--- src/rtl/pipeline_hazard_controller_pkg.sv ---
// Shared definitions for the pipeline hazard controller.
//   state_t         : controller FSM encodings
//   fwd_t           : operand source select codes
//   REG_PC          : register that never forwards and never causes a stall
//   load_use_match  : one ID source against the destination of a load in EX
package pipeline_hazard_controller_pkg;

    typedef enum logic [1:0] {
        ST_INIT     = 2'b00,
        ST_RUN      = 2'b01,
        ST_MEM_WAIT = 2'b10,
        ST_HALT     = 2'b11
    } state_t;

    typedef enum logic [1:0] {
        FWD_RF  = 2'b00,
        FWD_EX  = 2'b01,
        FWD_MEM = 2'b10,
        FWD_WB  = 2'b11
    } fwd_t;

    localparam logic [3:0] REG_PC = 4'd15;

    // R15 reads the PC path, so it can never depend on a pending load.
    function automatic logic load_use_match(input logic [3:0] src,
                                            input logic       use_src,
                                            input logic [3:0] ex_rd);
        return use_src && (src != REG_PC) && (src == ex_rd);
    endfunction

endpackage

--- src/rtl/pipeline_hazard_controller_forward_select.sv ---
// Operand forwarding select for one ID source operand.
//   src, use_src                 : source register and its valid qualifier
//   ex_* / mem_* / wb_*          : destination and write-enable of each stage
//   ex_load_instr                : EX result not yet available (load)
//   sel                          : 00 RF, 01 EX, 10 MEM, 11 WB
module forward_select
    import pipeline_hazard_controller_pkg::*;
(
    input  logic [3:0] src,
    input  logic       use_src,
    input  logic [3:0] ex_rd,
    input  logic       ex_rf_enable,
    input  logic       ex_load_instr,
    input  logic [3:0] mem_rd,
    input  logic       mem_rf_enable,
    input  logic [3:0] wb_rd,
    input  logic       wb_rf_enable,
    output logic [1:0] sel
);

    // NOTE: assign every combinational output a default first so no path
    // leaves it unassigned and infers a latch.
    always_comb begin
        sel = FWD_RF;
        if (use_src && (src != REG_PC)) begin
            // The youngest producer wins; a load in EX has no data yet.
            if (ex_rf_enable && !ex_load_instr && (ex_rd == src))
                sel = FWD_EX;
            else if (mem_rf_enable && (mem_rd == src))
                sel = FWD_MEM;
            else if (wb_rf_enable && (wb_rd == src))
                sel = FWD_WB;
        end
    end

endmodule

--- src/rtl/pipeline_hazard_controller.sv ---
// Pipeline hazard controller: load-use stalls, branch flushes, data-memory
// wait handling with timeout, and operand forwarding selects.
//   Clk, Clr                     : clock, async active-low reset
//   ID_* / EX_* / MEM_* / WB_*   : register fields and write enables per stage
//   branch_taken, mem_busy       : control events
//   PC_LE, IF_ID_LE, nop_sel,
//   IF_ID_flush, pipe_hold       : pipeline control
//   fwd_A, fwd_B, fwd_D          : operand source selects
//   state, mem_error             : FSM state and sticky timeout flag
//   stall_cnt, flush_cnt         : saturating statistics counters
module pipeline_hazard_controller
    import pipeline_hazard_controller_pkg::*;
#(
    parameter int MEM_TIMEOUT = 8,
    parameter int CNT_W       = 16
) (
    input  logic             Clk,
    input  logic             Clr,
    input  logic [3:0]       ID_Rn,
    input  logic [3:0]       ID_Rm,
    input  logic [3:0]       ID_Rd,
    input  logic             ID_use_Rn,
    input  logic             ID_use_Rm,
    input  logic             ID_use_Rd,
    input  logic [3:0]       EX_RD,
    input  logic [3:0]       MEM_RD,
    input  logic [3:0]       WB_RD,
    input  logic             EX_RF_enable,
    input  logic             MEM_RF_enable,
    input  logic             WB_RF_enable,
    input  logic             EX_load_instr,
    input  logic             branch_taken,
    input  logic             mem_busy,
    output logic             PC_LE,
    output logic             IF_ID_LE,
    output logic             nop_sel,
    output logic             IF_ID_flush,
    output logic             pipe_hold,
    output logic [1:0]       fwd_A,
    output logic [1:0]       fwd_B,
    output logic [1:0]       fwd_D,
    output logic [1:0]       state,
    output logic             mem_error,
    output logic [CNT_W-1:0] stall_cnt,
    output logic [CNT_W-1:0] flush_cnt
);

    state_t     state_q, state_d;
    logic [7:0] tmo_q;
    logic       tmo_load, tmo_inc, err_set, stall_inc, flush_inc;
    logic       load_use;

    assign state = state_q;

    assign load_use = EX_load_instr && EX_RF_enable &&
                      (load_use_match(ID_Rn, ID_use_Rn, EX_RD) ||
                       load_use_match(ID_Rm, ID_use_Rm, EX_RD) ||
                       load_use_match(ID_Rd, ID_use_Rd, EX_RD));

    forward_select u_fwd_a (
        .src(ID_Rn), .use_src(ID_use_Rn),
        .ex_rd(EX_RD), .ex_rf_enable(EX_RF_enable), .ex_load_instr(EX_load_instr),
        .mem_rd(MEM_RD), .mem_rf_enable(MEM_RF_enable),
        .wb_rd(WB_RD), .wb_rf_enable(WB_RF_enable),
        .sel(fwd_A)
    );

    forward_select u_fwd_b (
        .src(ID_Rm), .use_src(ID_use_Rm),
        .ex_rd(EX_RD), .ex_rf_enable(EX_RF_enable), .ex_load_instr(EX_load_instr),
        .mem_rd(MEM_RD), .mem_rf_enable(MEM_RF_enable),
        .wb_rd(WB_RD), .wb_rf_enable(WB_RF_enable),
        .sel(fwd_B)
    );

    forward_select u_fwd_d (
        .src(ID_Rd), .use_src(ID_use_Rd),
        .ex_rd(EX_RD), .ex_rf_enable(EX_RF_enable), .ex_load_instr(EX_load_instr),
        .mem_rd(MEM_RD), .mem_rf_enable(MEM_RF_enable),
        .wb_rd(WB_RD), .wb_rf_enable(WB_RF_enable),
        .sel(fwd_D)
    );

    always_comb begin
        state_d     = state_q;
        PC_LE       = 1'b1;
        IF_ID_LE    = 1'b1;
        nop_sel     = 1'b0;
        IF_ID_flush = 1'b0;
        pipe_hold   = 1'b0;
        tmo_load    = 1'b0;
        tmo_inc     = 1'b0;
        err_set     = 1'b0;
        stall_inc   = 1'b0;
        flush_inc   = 1'b0;
        case (state_q)
            ST_INIT: begin
                PC_LE       = 1'b0;
                IF_ID_LE    = 1'b0;
                nop_sel     = 1'b1;
                IF_ID_flush = 1'b1;
                state_d     = ST_RUN;
            end
            ST_RUN: begin
                if (mem_busy) begin
                    PC_LE     = 1'b0;
                    IF_ID_LE  = 1'b0;
                    pipe_hold = 1'b1;
                    tmo_load  = 1'b1;
                    state_d   = ST_MEM_WAIT;
                end else if (load_use) begin
                    // A stalled branch is re-presented next cycle, so it is
                    // safe to ignore it here.
                    PC_LE     = 1'b0;
                    IF_ID_LE  = 1'b0;
                    nop_sel   = 1'b1;
                    stall_inc = 1'b1;
                end else if (branch_taken) begin
                    IF_ID_flush = 1'b1;
                    flush_inc   = 1'b1;
                end
            end
            ST_MEM_WAIT: begin
                stall_inc = 1'b1;
                if (mem_busy) begin
                    PC_LE     = 1'b0;
                    IF_ID_LE  = 1'b0;
                    pipe_hold = 1'b1;
                    tmo_inc   = 1'b1;
                    // tmo_q counts busy cycles before this one; this cycle
                    // brings the total to tmo_q+1.
                    if (({1'b0, tmo_q} + 9'd1) >= 9'(MEM_TIMEOUT)) begin
                        err_set = 1'b1;
                        state_d = ST_HALT;
                    end
                end else begin
                    state_d = ST_RUN;
                end
            end
            default: begin
                PC_LE     = 1'b0;
                IF_ID_LE  = 1'b0;
                pipe_hold = 1'b1;
                nop_sel   = 1'b1;
            end
        endcase
    end

    // NOTE: sequential state uses non-blocking assignments so every register
    // samples the pre-edge values regardless of statement order.
    always_ff @(posedge Clk or negedge Clr) begin
        if (!Clr) begin
            state_q   <= ST_INIT;
            tmo_q     <= 8'd0;
            mem_error <= 1'b0;
            stall_cnt <= '0;
            flush_cnt <= '0;
        end else begin
            state_q <= state_d;
            if (tmo_load)
                tmo_q <= 8'd1;
            else if (tmo_inc)
                tmo_q <= tmo_q + 8'd1;
            if (err_set)
                mem_error <= 1'b1;
            if (stall_inc && (stall_cnt != '1))
                stall_cnt <= stall_cnt + CNT_W'(1);
            if (flush_inc && (flush_cnt != '1))
                flush_cnt <= flush_cnt + CNT_W'(1);
        end
    end

endmodule
--- config.mk ---
export PLATFORM = asap7
export DESIGN_NAME = pipeline_hazard_controller
export DESIGN_NICKNAME = d
export VERILOG_FILES = /design/src/rtl/pipeline_hazard_controller_pkg.sv /design/src/rtl/pipeline_hazard_controller_forward_select.sv /design/src/rtl/pipeline_hazard_controller.sv
export SDC_FILE = /design/constraint.sdc
export NUM_CORES = 1
export LEC_CHECK = 0
export BUFFER_PORTS_ARGS = -buffer_cell BUFx2_ASAP7_75t_R
export CAP_MARGIN = 5
export CELL_PAD_IN_SITES_DETAIL_PLACEMENT = 1
export CELL_PAD_IN_SITES_GLOBAL_PLACEMENT = 1
export CORE_MARGIN = 1.5
export CORE_UTILIZATION = 45
export CORNER = BC
export DETAILED_ROUTE_END_ITERATION = 8
export GPL_ROUTABILITY_DRIVEN = 1
export PLACE_DENSITY_LB_ADDON = 0.1
export RECOVER_POWER = 25
export SLEW_MARGIN = 20
export SYNTH_ARGS = -nofsm -noshare
export SYNTH_HDL_FRONTEND = slang
export SYNTH_SLANG_ARGS = --single-unit
export TNS_END_PERCENT = 20
--- constraint.sdc ---
# times in ps, capacitances in fF
create_clock -name Clk -period 370 [get_ports Clk]
set_input_delay 18.5 -clock Clk [delete_from_list [all_inputs] [get_ports Clk]]
set_output_delay 18.5 -clock Clk [all_outputs]
set_load 5 [all_outputs]
After elaboration in Yosys (flattened, before gate mapping)
Cells that the tools add are included.
Widths: inputs -> output; s select.
{"block": "totals", "ram_bits": 0, "ff_bits": 43, "mem_bits_ro": 0, "n_memories": 0, "latch_bits": 0}
{"block": "classes", "multipliers": 0, "muxes": 38, "add_sub_neg": 4, "bitwise_logic": 0, "div": 0, "n_reduce_logical": 28, "n_eq_ne": 21, "shifts": 0, "n_lt_le_gt_ge": 1}
{"operator": "$eq 4x4->1", "n": 12}
{"operator": "$add 16x1->16 const B", "n": 2}
{"operator": "$ne 16x16->1 const B", "n": 2}
{"operator": "$mux 2", "n": 15}
{"operator": "$logic_and 1x1->1", "n": 20}
{"operator": "$mux 8", "n": 2}
{"operator": "$mux 1", "n": 15}
{"operator": "$ne 4x4->1 const B", "n": 3}
{"operator": "$pmux 1 s2", "n": 5}
{"operator": "$add 8x1->9 const B", "n": 1}
{"operator": "$ge 9x4->1 const B", "n": 1}
{"operator": "$add 8x1->8 const B", "n": 1}
{"operator": "$pmux 2 s3", "n": 1}
{"operator": "$ne 3x3->1 const B", "n": 1}
{"operator": "$reduce_and 3->1", "n": 1}
{"operator": "$reduce_bool 3->1", "n": 1}
{"operator": "$eq 2x1->1 const B", "n": 1}
{"operator": "$eq 2x2->1 const B", "n": 1}
{"operator": "$logic_not 2->1", "n": 1}
{"operator": "$logic_or 1x1->1", "n": 2}
{"operator": "$ne 2x2->1 const B", "n": 1}
{"operator": "$reduce_bool 2->1", "n": 1}
{"operator": "$reduce_or 2->1", "n": 1}
{"operator": "$logic_not 1->1", "n": 1}

Logic depth before layout (Yosys ltp)
Gate-level depths: netlist of run 1.
{"block": "logic_depth", "ltp_word": 10, "ltp_mapped": 8, "depth_no_buf": 6}

Modules after synthesis
A second synthesis of run 1 with hierarchy kept.
{"block": "unflattened", "cells_unflattened": 335, "hier_area_um2": 45.971}
{"mod": "pipeline_hazard_controller", "area_per_inst_um2": 36.129, "seq_area_each_um2": 16.300, "n_inst": 1, "cells_each": 248}
{"mod": "forward_select", "area_per_inst_um2": 3.280, "seq_area_each_um2": 0.000, "n_inst": 3, "cells_each": 29}

Worst setup path after synthesis of run 1
OpenSTA, ideal clock, no wires.
{"block": "synth_timing", "path_type": "register -> register", "startpoint": "register stall_cnt[0]", "endpoint": "register stall_cnt[2]", "stages_incl_launch_ff": 8, "period_less_slack_ps": 241.6, "t_required_ps": 355.3, "slack_ps": 128.4, "arrival_time_ps": 226.9, "path_cell_list": "DFFASRHQNx1 -> OR4x1 -> OR4x1 -> OR3x1 -> NOR2x1 -> BUFx3 -> OR4x1 -> XNOR2x2"}
{"block": "synth_between", "elab_chain_cells": 2}
{"item": "from (decl)", "line": "pipeline_hazard_controller.sv:44", "rtl": "output logic [CNT_W-1:0] stall_cnt,"}
{"item": "from (signal assigned)", "line": "pipeline_hazard_controller.sv:167", "rtl": "stall_cnt <= stall_cnt + CNT_W'(1);"}
{"item": "branches (longest 2 deep; another with $add 16x1->16)"}
Parallel ways; which one is timed is not known.
A chain may end at the register's enable or synchronous reset.

Worst setup path in the final report of run 1
{"block": "layout_timing", "startpoint": "register stall_cnt[0]", "endpoint": "register stall_cnt[3]"}
Same word-level chain as after synthesis.

==> results of run 1 <==
[registers in the layout, indices dropped and copies added, names as in the netlist]
signal,cells
state,2
tmo_q,8
mem_error,1
stall_cnt,16
flush_cnt,16
[worst max-delay path, cell delays in order (launching register included)]
cell and delay, ps:
DFFASRHQNx1 61, OR4x1 42, OR4x1 39, OR3x1 28, NOR2x1 36, OR5x1 30
XNOR2x2 21
[layout make-up]
type                            instances  area share
Multi-Input combinational cell        208       0.453
Sequential cell                        43       0.303
Timing Repair Buffer                   81       0.110
Inverter                               56      0.0458
Tap cell                               72      0.0390
Tie cell                               43      0.0350
Clock buffer                            6      0.0111
Clock inverter                          2     0.00325
[cells by family (layout without fill, tap and decap cells)]
family	count (synthesis)	after routing	share of synthesized area
flip-flops	43	43	0.372
AND/OR/NAND/NOR	106	106	0.229
XOR/XNOR	61	61	0.224
AO/OA/AOI/OAI	39	39	0.0972
other	1	43	0.000999
adder cells (fa/ha/maj)	2	2	0.00599
buffers and inverters	64	145	0.0706
[where the power goes]
group | switching [mW] | internal [mW]
clock network | 0.0626 | 0.0409
registers | 0.0242 | 0.148
logic | 0.0674 | 0.0677
[final timing paths]
kind                                     startpoint                         to  slack, ps  depth (start not counted)
hold / removal                                  Clr   stall_cnt[5]$_DFFE_PN0P_         -8                          1
hold reg to reg               mem_error$_DFFE_PN0P_      mem_error$_DFFE_PN0P_         37                          1
max in group asynchronous                       Clr  flush_cnt[10]$_DFFE_PN0P_        334                          1
setup reg to reg           stall_cnt[0]$_DFFE_PN0P_   stall_cnt[3]$_DFFE_PN0P_        102                          6
min in group Clk                       branch_taken  flush_cnt[15]$_DFFE_PN0P_         10                          4
setup / recovery           stall_cnt[0]$_DFFE_PN0P_   stall_cnt[3]$_DFFE_PN0P_        102                          6
[cell usage in the layout (no fill, tap or decap)]
cell type and instances:
TIEHIx1 43, MAJx2 2, AO32x1 4, OAI22x1 1, OR3x1 30, INVx1 55, BUFx2 86, AND4x1 8
AND2x2 12, OA211x2 3, OR4x1 15, AND5x1 3, XNOR2x2 55, OR5x1 5, INVx2 1, XOR2x2 3
DFFASRHQNx1 43, AND3x1 10, OR2x2 6, AO21x1 9, NOR3x1 2, OR4x2 1, XNOR2x1 3, INVx3 1
AOI21x1 2, OAI21x1 11, BUFx12 1, AO21x2 1, NAND2x1 5, INVx5 1, AO222x2 1, OA21x2 7
NOR2x1 9
[metal layers]
layer	global-route usage	vias to the layer above	wire (um)
M1	-	1251	-
M2	0.159	1785	397
M3	0.142	143	463
M4	0.0253	46	66
M5	0.0188	0	36
M6	0	0	0
M7	0	-	0
[repair_timing]
action,in CTS,in global routing
gates resized for setup,0,0
setup buffers,0,0
hold buffers,1,0
endpoints found under the hold margin,1,0
==> out/results.ini, run 1 <==
[power_and_ir_drop]
leakage_nw = 31.6
power_mw = 0.411
max-vdd-ir-drop_v = 0.00251
powerDensity_nw_per_um2 = 7640

[cts]
cts.reportedPaths.clkPinSlew_ps = 31
clk_path_buf_depth = 2
tritoncts = done
cts_buffers = 5
cts.sinks = 43
clock_latency_ps = 41
ctsHtreeMaxLevel = 2
clock-root-buffer = BUFx2

[synth]
avgSynthCellArea_um2 = 0.139
netlist.area_leader.share = 0.372
synth.top_cells.by_count = INVx1, XNOR2x2, DFFASRHQNx1
syn_inst = 316
ys_types = 31
synth.area.top_cells = DFFASRHQNx1, XNOR2x2, OR3x1, INVx1, OR4x1
yosys.area.top_type = DFFASRHQNx1
synth_area_um2 = 43.8
ys_warn_count = 1
synthArstFlopShare = 1.00
ys_seq_area_frac = 0.372
ys_seq_elements = 43
synth_flop_cell = DFFASRHQNx1

[cells_and_area]
synthToLayoutAreaGrowth_pct = 22.8
multiInputGateArea_um2 = 24.4
regArea_um2 = 16.3
fin_util = 0.563
antenna_cells = 0
fin_area_um2 = 53.8
fillCellCount = 763
layout.cells.non_filler = 511
drive_above_1_share = 0.412
nNetsFinal = 473

[critical_path]
critPathCaptureType = flop
crit_required_ps = 401
critPathKind = flop to flop
crit_arrival_ps = 299
start_kind = flop
crit_fanout = 14

[floorplan]
initial_core_util = 0.458
die_y_um = 12.9
row_count = 36
die_area_um2 = 166
core-area_um2 = 95.5
chipWidth_um = 12.9
io_pins = 81

[timing]
min_period_over_period = 0.725
setup_viol = 0
hold_violations = 8
holdWs_ps = -7.56
rsz0062_at_grt = false
slew_headroom = 0.498
skew_ps = 4.06
finalCriticalPeriod_ps = 268
fin_setup_tns_ps = 0
tightest_slew_ps = 161
final_max_slew_viol_count = 0
fmax_mhz = 3730
layout_setup_ws_ps = 102

[min_path]
hp-class = primary input to asynchronous set/reset pin

[place]
dp_slack_ps = 107
dp_cells = 502
dp_hpwl_um = 779
gp_routability_congestion = 0.538
post_dp_cell_area_um2 = 52.9
numPortBuffers = 80

[detailed_routing]
drt_iter0_drc = 64
route.detailed.drc = 0
dr.pass1.iters = 2
wl_per_cell_um = 1.89
antenna_left = 0
drt_wl_total_um = 965
routed_via_density = 6.31
vias = 3225

[global_routing]
grt_pass1_wl_um = 1550
first_global_vias = 3212
grtUsageTotal = 0.0709
grt_max_degree = 44
overflow = 0

[run_status]
violations = hold timing
status = finished, violations left

[job]
cap_violations = 0

Note: power is estimated with default switching activity, not from simulation.
==> run 2, diff against run 1 <==
- CORE_UTILIZATION: 45 -> 43
- clock period: 370 -> 280 ps (I/O delays scaled with it)
==> out/results.ini, run 2 (synthesized netlist as in run 1, its figures left out) <==
[timing]
hold_violations = 0
min_period_over_period = 0.927
fmax_mhz = 3850
tightest_slew_ps = 143
skew_ps = 5.45
layout_setup_ws_ps = 20.4
final_max_slew_viol_count = 0
slew_headroom = 0.553
fin_setup_tns_ps = 0
rsz0062_at_grt = false
holdWs_ps = 2.00
setup_viol = 0
finalCriticalPeriod_ps = 260

[place]
gp_routability_congestion = 0.515
dp_hpwl_um = 794
numPortBuffers = 80
dp_slack_ps = 27.0
post_dp_cell_area_um2 = 53.4
dp_cells = 507

[critical_path]
reg2reg_to = stall_cnt[3]$_DFFE_PN0P_
crit_fanout = 14
crit_required_ps = 310
r2r_cells = 6
r2r_setup_slack_ps = 20
critPathKind = flop to flop
crit_arrival_ps = 289
critPathCaptureType = flop
start_kind = flop
r2r_start = stall_cnt[1]$_DFFE_PN0P_

[detailed_routing]
drt_wl_total_um = 955
route.detailed.drc = 0
antenna_left = 0
vias = 3198
dr.pass1.iters = 3
routed_via_density = 6.19
drt_iter0_drc = 58
wl_per_cell_um = 1.85

[global_routing]
grt_pass1_wl_um = 1540
first_global_vias = 3310
grt_max_degree = 44
overflow = 0
grtUsageTotal = 0.0703

[floorplan]
die_y_um = 13.1
row_count = 36
chipWidth_um = 13.1
initial_core_util = 0.449
core-area_um2 = 97.6
io_pins = 81
die_area_um2 = 171

[cells_and_area]
fin_area_um2 = 54.3
antenna_cells = 0
fin_util = 0.556
drive_above_1_share = 0.420
synthToLayoutAreaGrowth_pct = 24.0
layout.cells.non_filler = 517
final_common_cell = BUFx2
layout_common_cells = BUFx2, INVx1, XNOR2x2
nNetsFinal = 479
reg_top3 = flush_cnt x16, stall_cnt x16, tmo_q x8

[cts]
cts_buffers = 5
cts.sinks = 43
tritoncts = done
clk_path_buf_depth = 2
postCtsSetupRepairBufs = 0
cts.reportedPaths.clkPinSlew_ps = 33
clock_latency_ps = 43
clock-root-buffer = BUFx2
ctsHtreeMaxLevel = 2

[power_and_ir_drop]
power_mw = 0.554
comb_power_share = 0.357
seqPwrFrac = 0.395
power_frac_clock = 0.249
leakage_nw = 32.2
max-vdd-ir-drop_v = 0.00332
p_switching_mw = 0.206
powerDensity_nw_per_um2 = 10200
internal_power_mw = 0.348
switching_share = 0.372

[run_status]
status = finished, final reports clean

[min_path]
hp-class = primary input to asynchronous set/reset pin

[job]
cap_violations = 0

[run 2: what timing repair did]
action,in CTS,in global routing
endpoints found under the hold margin,21,0
gates resized for setup,0,0
hold buffers,2,0
[run 2: worst max-delay path by stage]
stage | start | end | cells after the start
after CTS | stall_cnt[1]$_DFFE_PN0P_ | stall_cnt[3]$_DFFE_PN0P_ | 6
after global placement | stall_cnt[1]$_DFFE_PN0P_ | stall_cnt[3]$_DFFE_PN0P_ | 6
final | stall_cnt[1]$_DFFE_PN0P_ | stall_cnt[3]$_DFFE_PN0P_ | 6
after detailed placement | stall_cnt[1]$_DFFE_PN0P_ | stall_cnt[3]$_DFFE_PN0P_ | 6
after global routing | stall_cnt[1]$_DFFE_PN0P_ | stall_cnt[3]$_DFFE_PN0P_ | 6
after floorplan | stall_cnt[0]$_DFFE_PN0P_ | stall_cnt[2]$_DFFE_PN0P_ | 7
[run 2: worst max-delay path: stages, from the launching register on]
cell and delay, ps:
DFFASRHQNx1 53, OR4x1 40, OR4x1 38, OR3x1 28
NOR2x1 35, OR5x1 30, XNOR2x2 22
[run 2: cell type report]
cell class | count | area, um2
inverters | 56 | 2.46
flip-flops and latches | 43 | 16.3
fillers | 760 | 43.3
well taps | 72 | 2.10
clock buffers | 6 | 0.598
multi-input cells | 208 | 24.4
clock inverters | 2 | 0.175
tie cells | 43 | 1.88
repair buffers | 87 | 6.42
[run 2: power groups by stage]
stage               combinational, mW  clock [mW]  sequential (mW)
CTS                             0.199       0.140            0.219
global route                    0.207       0.145            0.221
global placement                0.197           0            0.223
detailed placement              0.198           0            0.224
finish                          0.197       0.138            0.218
floorplan                       0.130           0            0.229
[run 2: per-layer routing]
layer  up-vias  wire [um]  GRT usage
M5           0         42     0.0221
M4          49         74     0.0271
M2        1741        356      0.142
M1        1260          -          -
M6           0          0          0
M3         148        481      0.150
M7           -          0          0
==> run 3, diff against run 2 <==
- clock period: 280 -> 250 ps (I/O delays scaled with it)
==> out/results.ini, run 3 (synthesized netlist as in run 1, its figures left out) <==
[run_status]
status = finished, violations left
violations = hold timing

[power_and_ir_drop]
powerDensity_nw_per_um2 = 11300
leakage_nw = 33.0
power_mw = 0.621
max-vdd-ir-drop_v = 0.00307

[place]
gp_routability_congestion = 0.512
dp_cells = 512
post_dp_cell_area_um2 = 53.8
numPortBuffers = 80
dp_hpwl_um = 809

[detailed_routing]
route.detailed.drc = 0
routed_via_density = 6.37
antenna_left = 0
wl_per_cell_um = 1.87
wl_m3_um = 491
dr.pass1.iters = 3
vias = 3327
drt_iter0_drc = 53
wl_m4_um = 77
drt_wl_total_um = 976
wl_m2_um = 363

[cts]
tritoncts = done
clock-root-buffer = BUFx2
clock_latency_ps = 42
cts.sinks = 43
clk_path_buf_depth = 2
postCtsSetupRepairBufs = 0
cts.reportedPaths.clkPinSlew_ps = 32
cts_buffers = 5
ctsHtreeMaxLevel = 2

[min_path]
hp-class = primary input to asynchronous set/reset pin

[timing]
final_max_slew_viol_count = 0
min_period_over_period = 0.965
hold_violations = 6
fmax_mhz = 4140
rsz0062_at_grt = false
tightest_slew_ps = 157
fin_setup_tns_ps = 0
skew_ps = 4.22
holdWs_ps = -1.05
setup_viol = 0
finalCriticalPeriod_ps = 241
slew_headroom = 0.510

[critical_path]
start_kind = flop
crit_fanout = 4
critPathKind = flop to flop
critPathCaptureType = flop
crit_required_ps = 278
crit_arrival_ps = 270

[cells_and_area]
layout.cells.non_filler = 522
synthToLayoutAreaGrowth_pct = 25.1
reg_top3 = flush_cnt x16, stall_cnt x16, tmo_q x8
layout_common_cells = BUFx2, INVx1, XNOR2x2
antenna_cells = 0
final_common_cell = BUFx2
nNetsFinal = 484
drive_above_1_share = 0.429
fin_area_um2 = 54.8

[floorplan]
io_pins = 81
die_y_um = 13.1
core-area_um2 = 97.6
row_count = 36
die_area_um2 = 171
initial_core_util = 0.449
chipWidth_um = 13.1

[global_routing]
grt_max_degree = 44
overflow = 0
grtUsageTotal = 0.0718
first_global_vias = 3316
grt_pass1_wl_um = 1610

[job]
cap_violations = 0

==> run 3: changes by cell type in the layout (fill, tap and decap cells not counted), sizes merged <==
| cell | before | now |
|---|---|---|
| BUF | 93 | 98 |
==> run 3: layout make-up <==
| class | count | area, um2 |
|---|---|---|
| inverter | 56 | 2.46 |
| multi-input combinational | 208 | 24.4 |
| fill | 738 | 42.8 |
| timing repair buffer | 92 | 6.85 |
| tie | 43 | 1.88 |
| clock buffer | 6 | 0.598 |
| clock inverter | 2 | 0.175 |
| tap | 72 | 2.10 |
| sequential | 43 | 16.3 |
==> run 3: timing repair <==
item                                    4_1_cts  5_1_grt
gates resized for setup                       0        1
hold buffers                                  2        0
endpoints found under the setup margin        0        1
hold endpoints to repair                     22        0
==> run 3: worst paths after layout <==
kind                                          start                        end  slack (ps)  cells after the start
setup / recovery           flush_cnt[2]$_DFFE_PN0P_  flush_cnt[15]$_DFFE_PN0P_           9                      6
max in group asynchronous                       Clr  flush_cnt[11]$_DFFE_PN0P_         209                      2
hold reg to reg               mem_error$_DFFE_PN0P_      mem_error$_DFFE_PN0P_          37                      1
min in group Clk                       branch_taken  flush_cnt[15]$_DFFE_PN0P_           2                      4
setup reg to reg           flush_cnt[2]$_DFFE_PN0P_  flush_cnt[15]$_DFFE_PN0P_           9                      6
hold / removal                                  Clr       tmo_q[6]$_DFFE_PN0P_          -1                      2
==> run 3: worst max-delay path, cell delays in order (launching register included) <==
cell and delay (ps):
DFFASRHQNx1 53, OR5x1 43, OR4x2 38, OR3x1 28, OR2x2 21, OR5x1 34, NAND2x1 8
==> run 3: stage by stage <==
stage,utilization,setup slack (ps)
6_report,0.561,8.63
2_1_floorplan,-,8.41
4_1_cts,0.561,7.56
3_3_place_gp,0.551,14.4
5_1_grt,0.561,0.556
3_5_place_dp,0.551,9.60
==> run 3: routing by layer <==
| layer | GRT usage | share of wire |
|---|---|---|
| M7 | 0 | 0 |
| M6 | 0 | 0 |
| M4 | 0.0250 | 0.079 |
| M2 | 0.155 | 0.37 |
| M5 | 0.0228 | 0.045 |
| M3 | 0.147 | 0.50 |
==> run 3: power breakdown <==
| group | leakage (nW) | switching [mW] | internal (mW) |
|---|---|---|---|
| clock | 0.576 | 0.0940 | 0.0607 |
| combinational | 27.7 | 0.112 | 0.110 |
| sequential | 4.76 | 0.0256 | 0.219 |
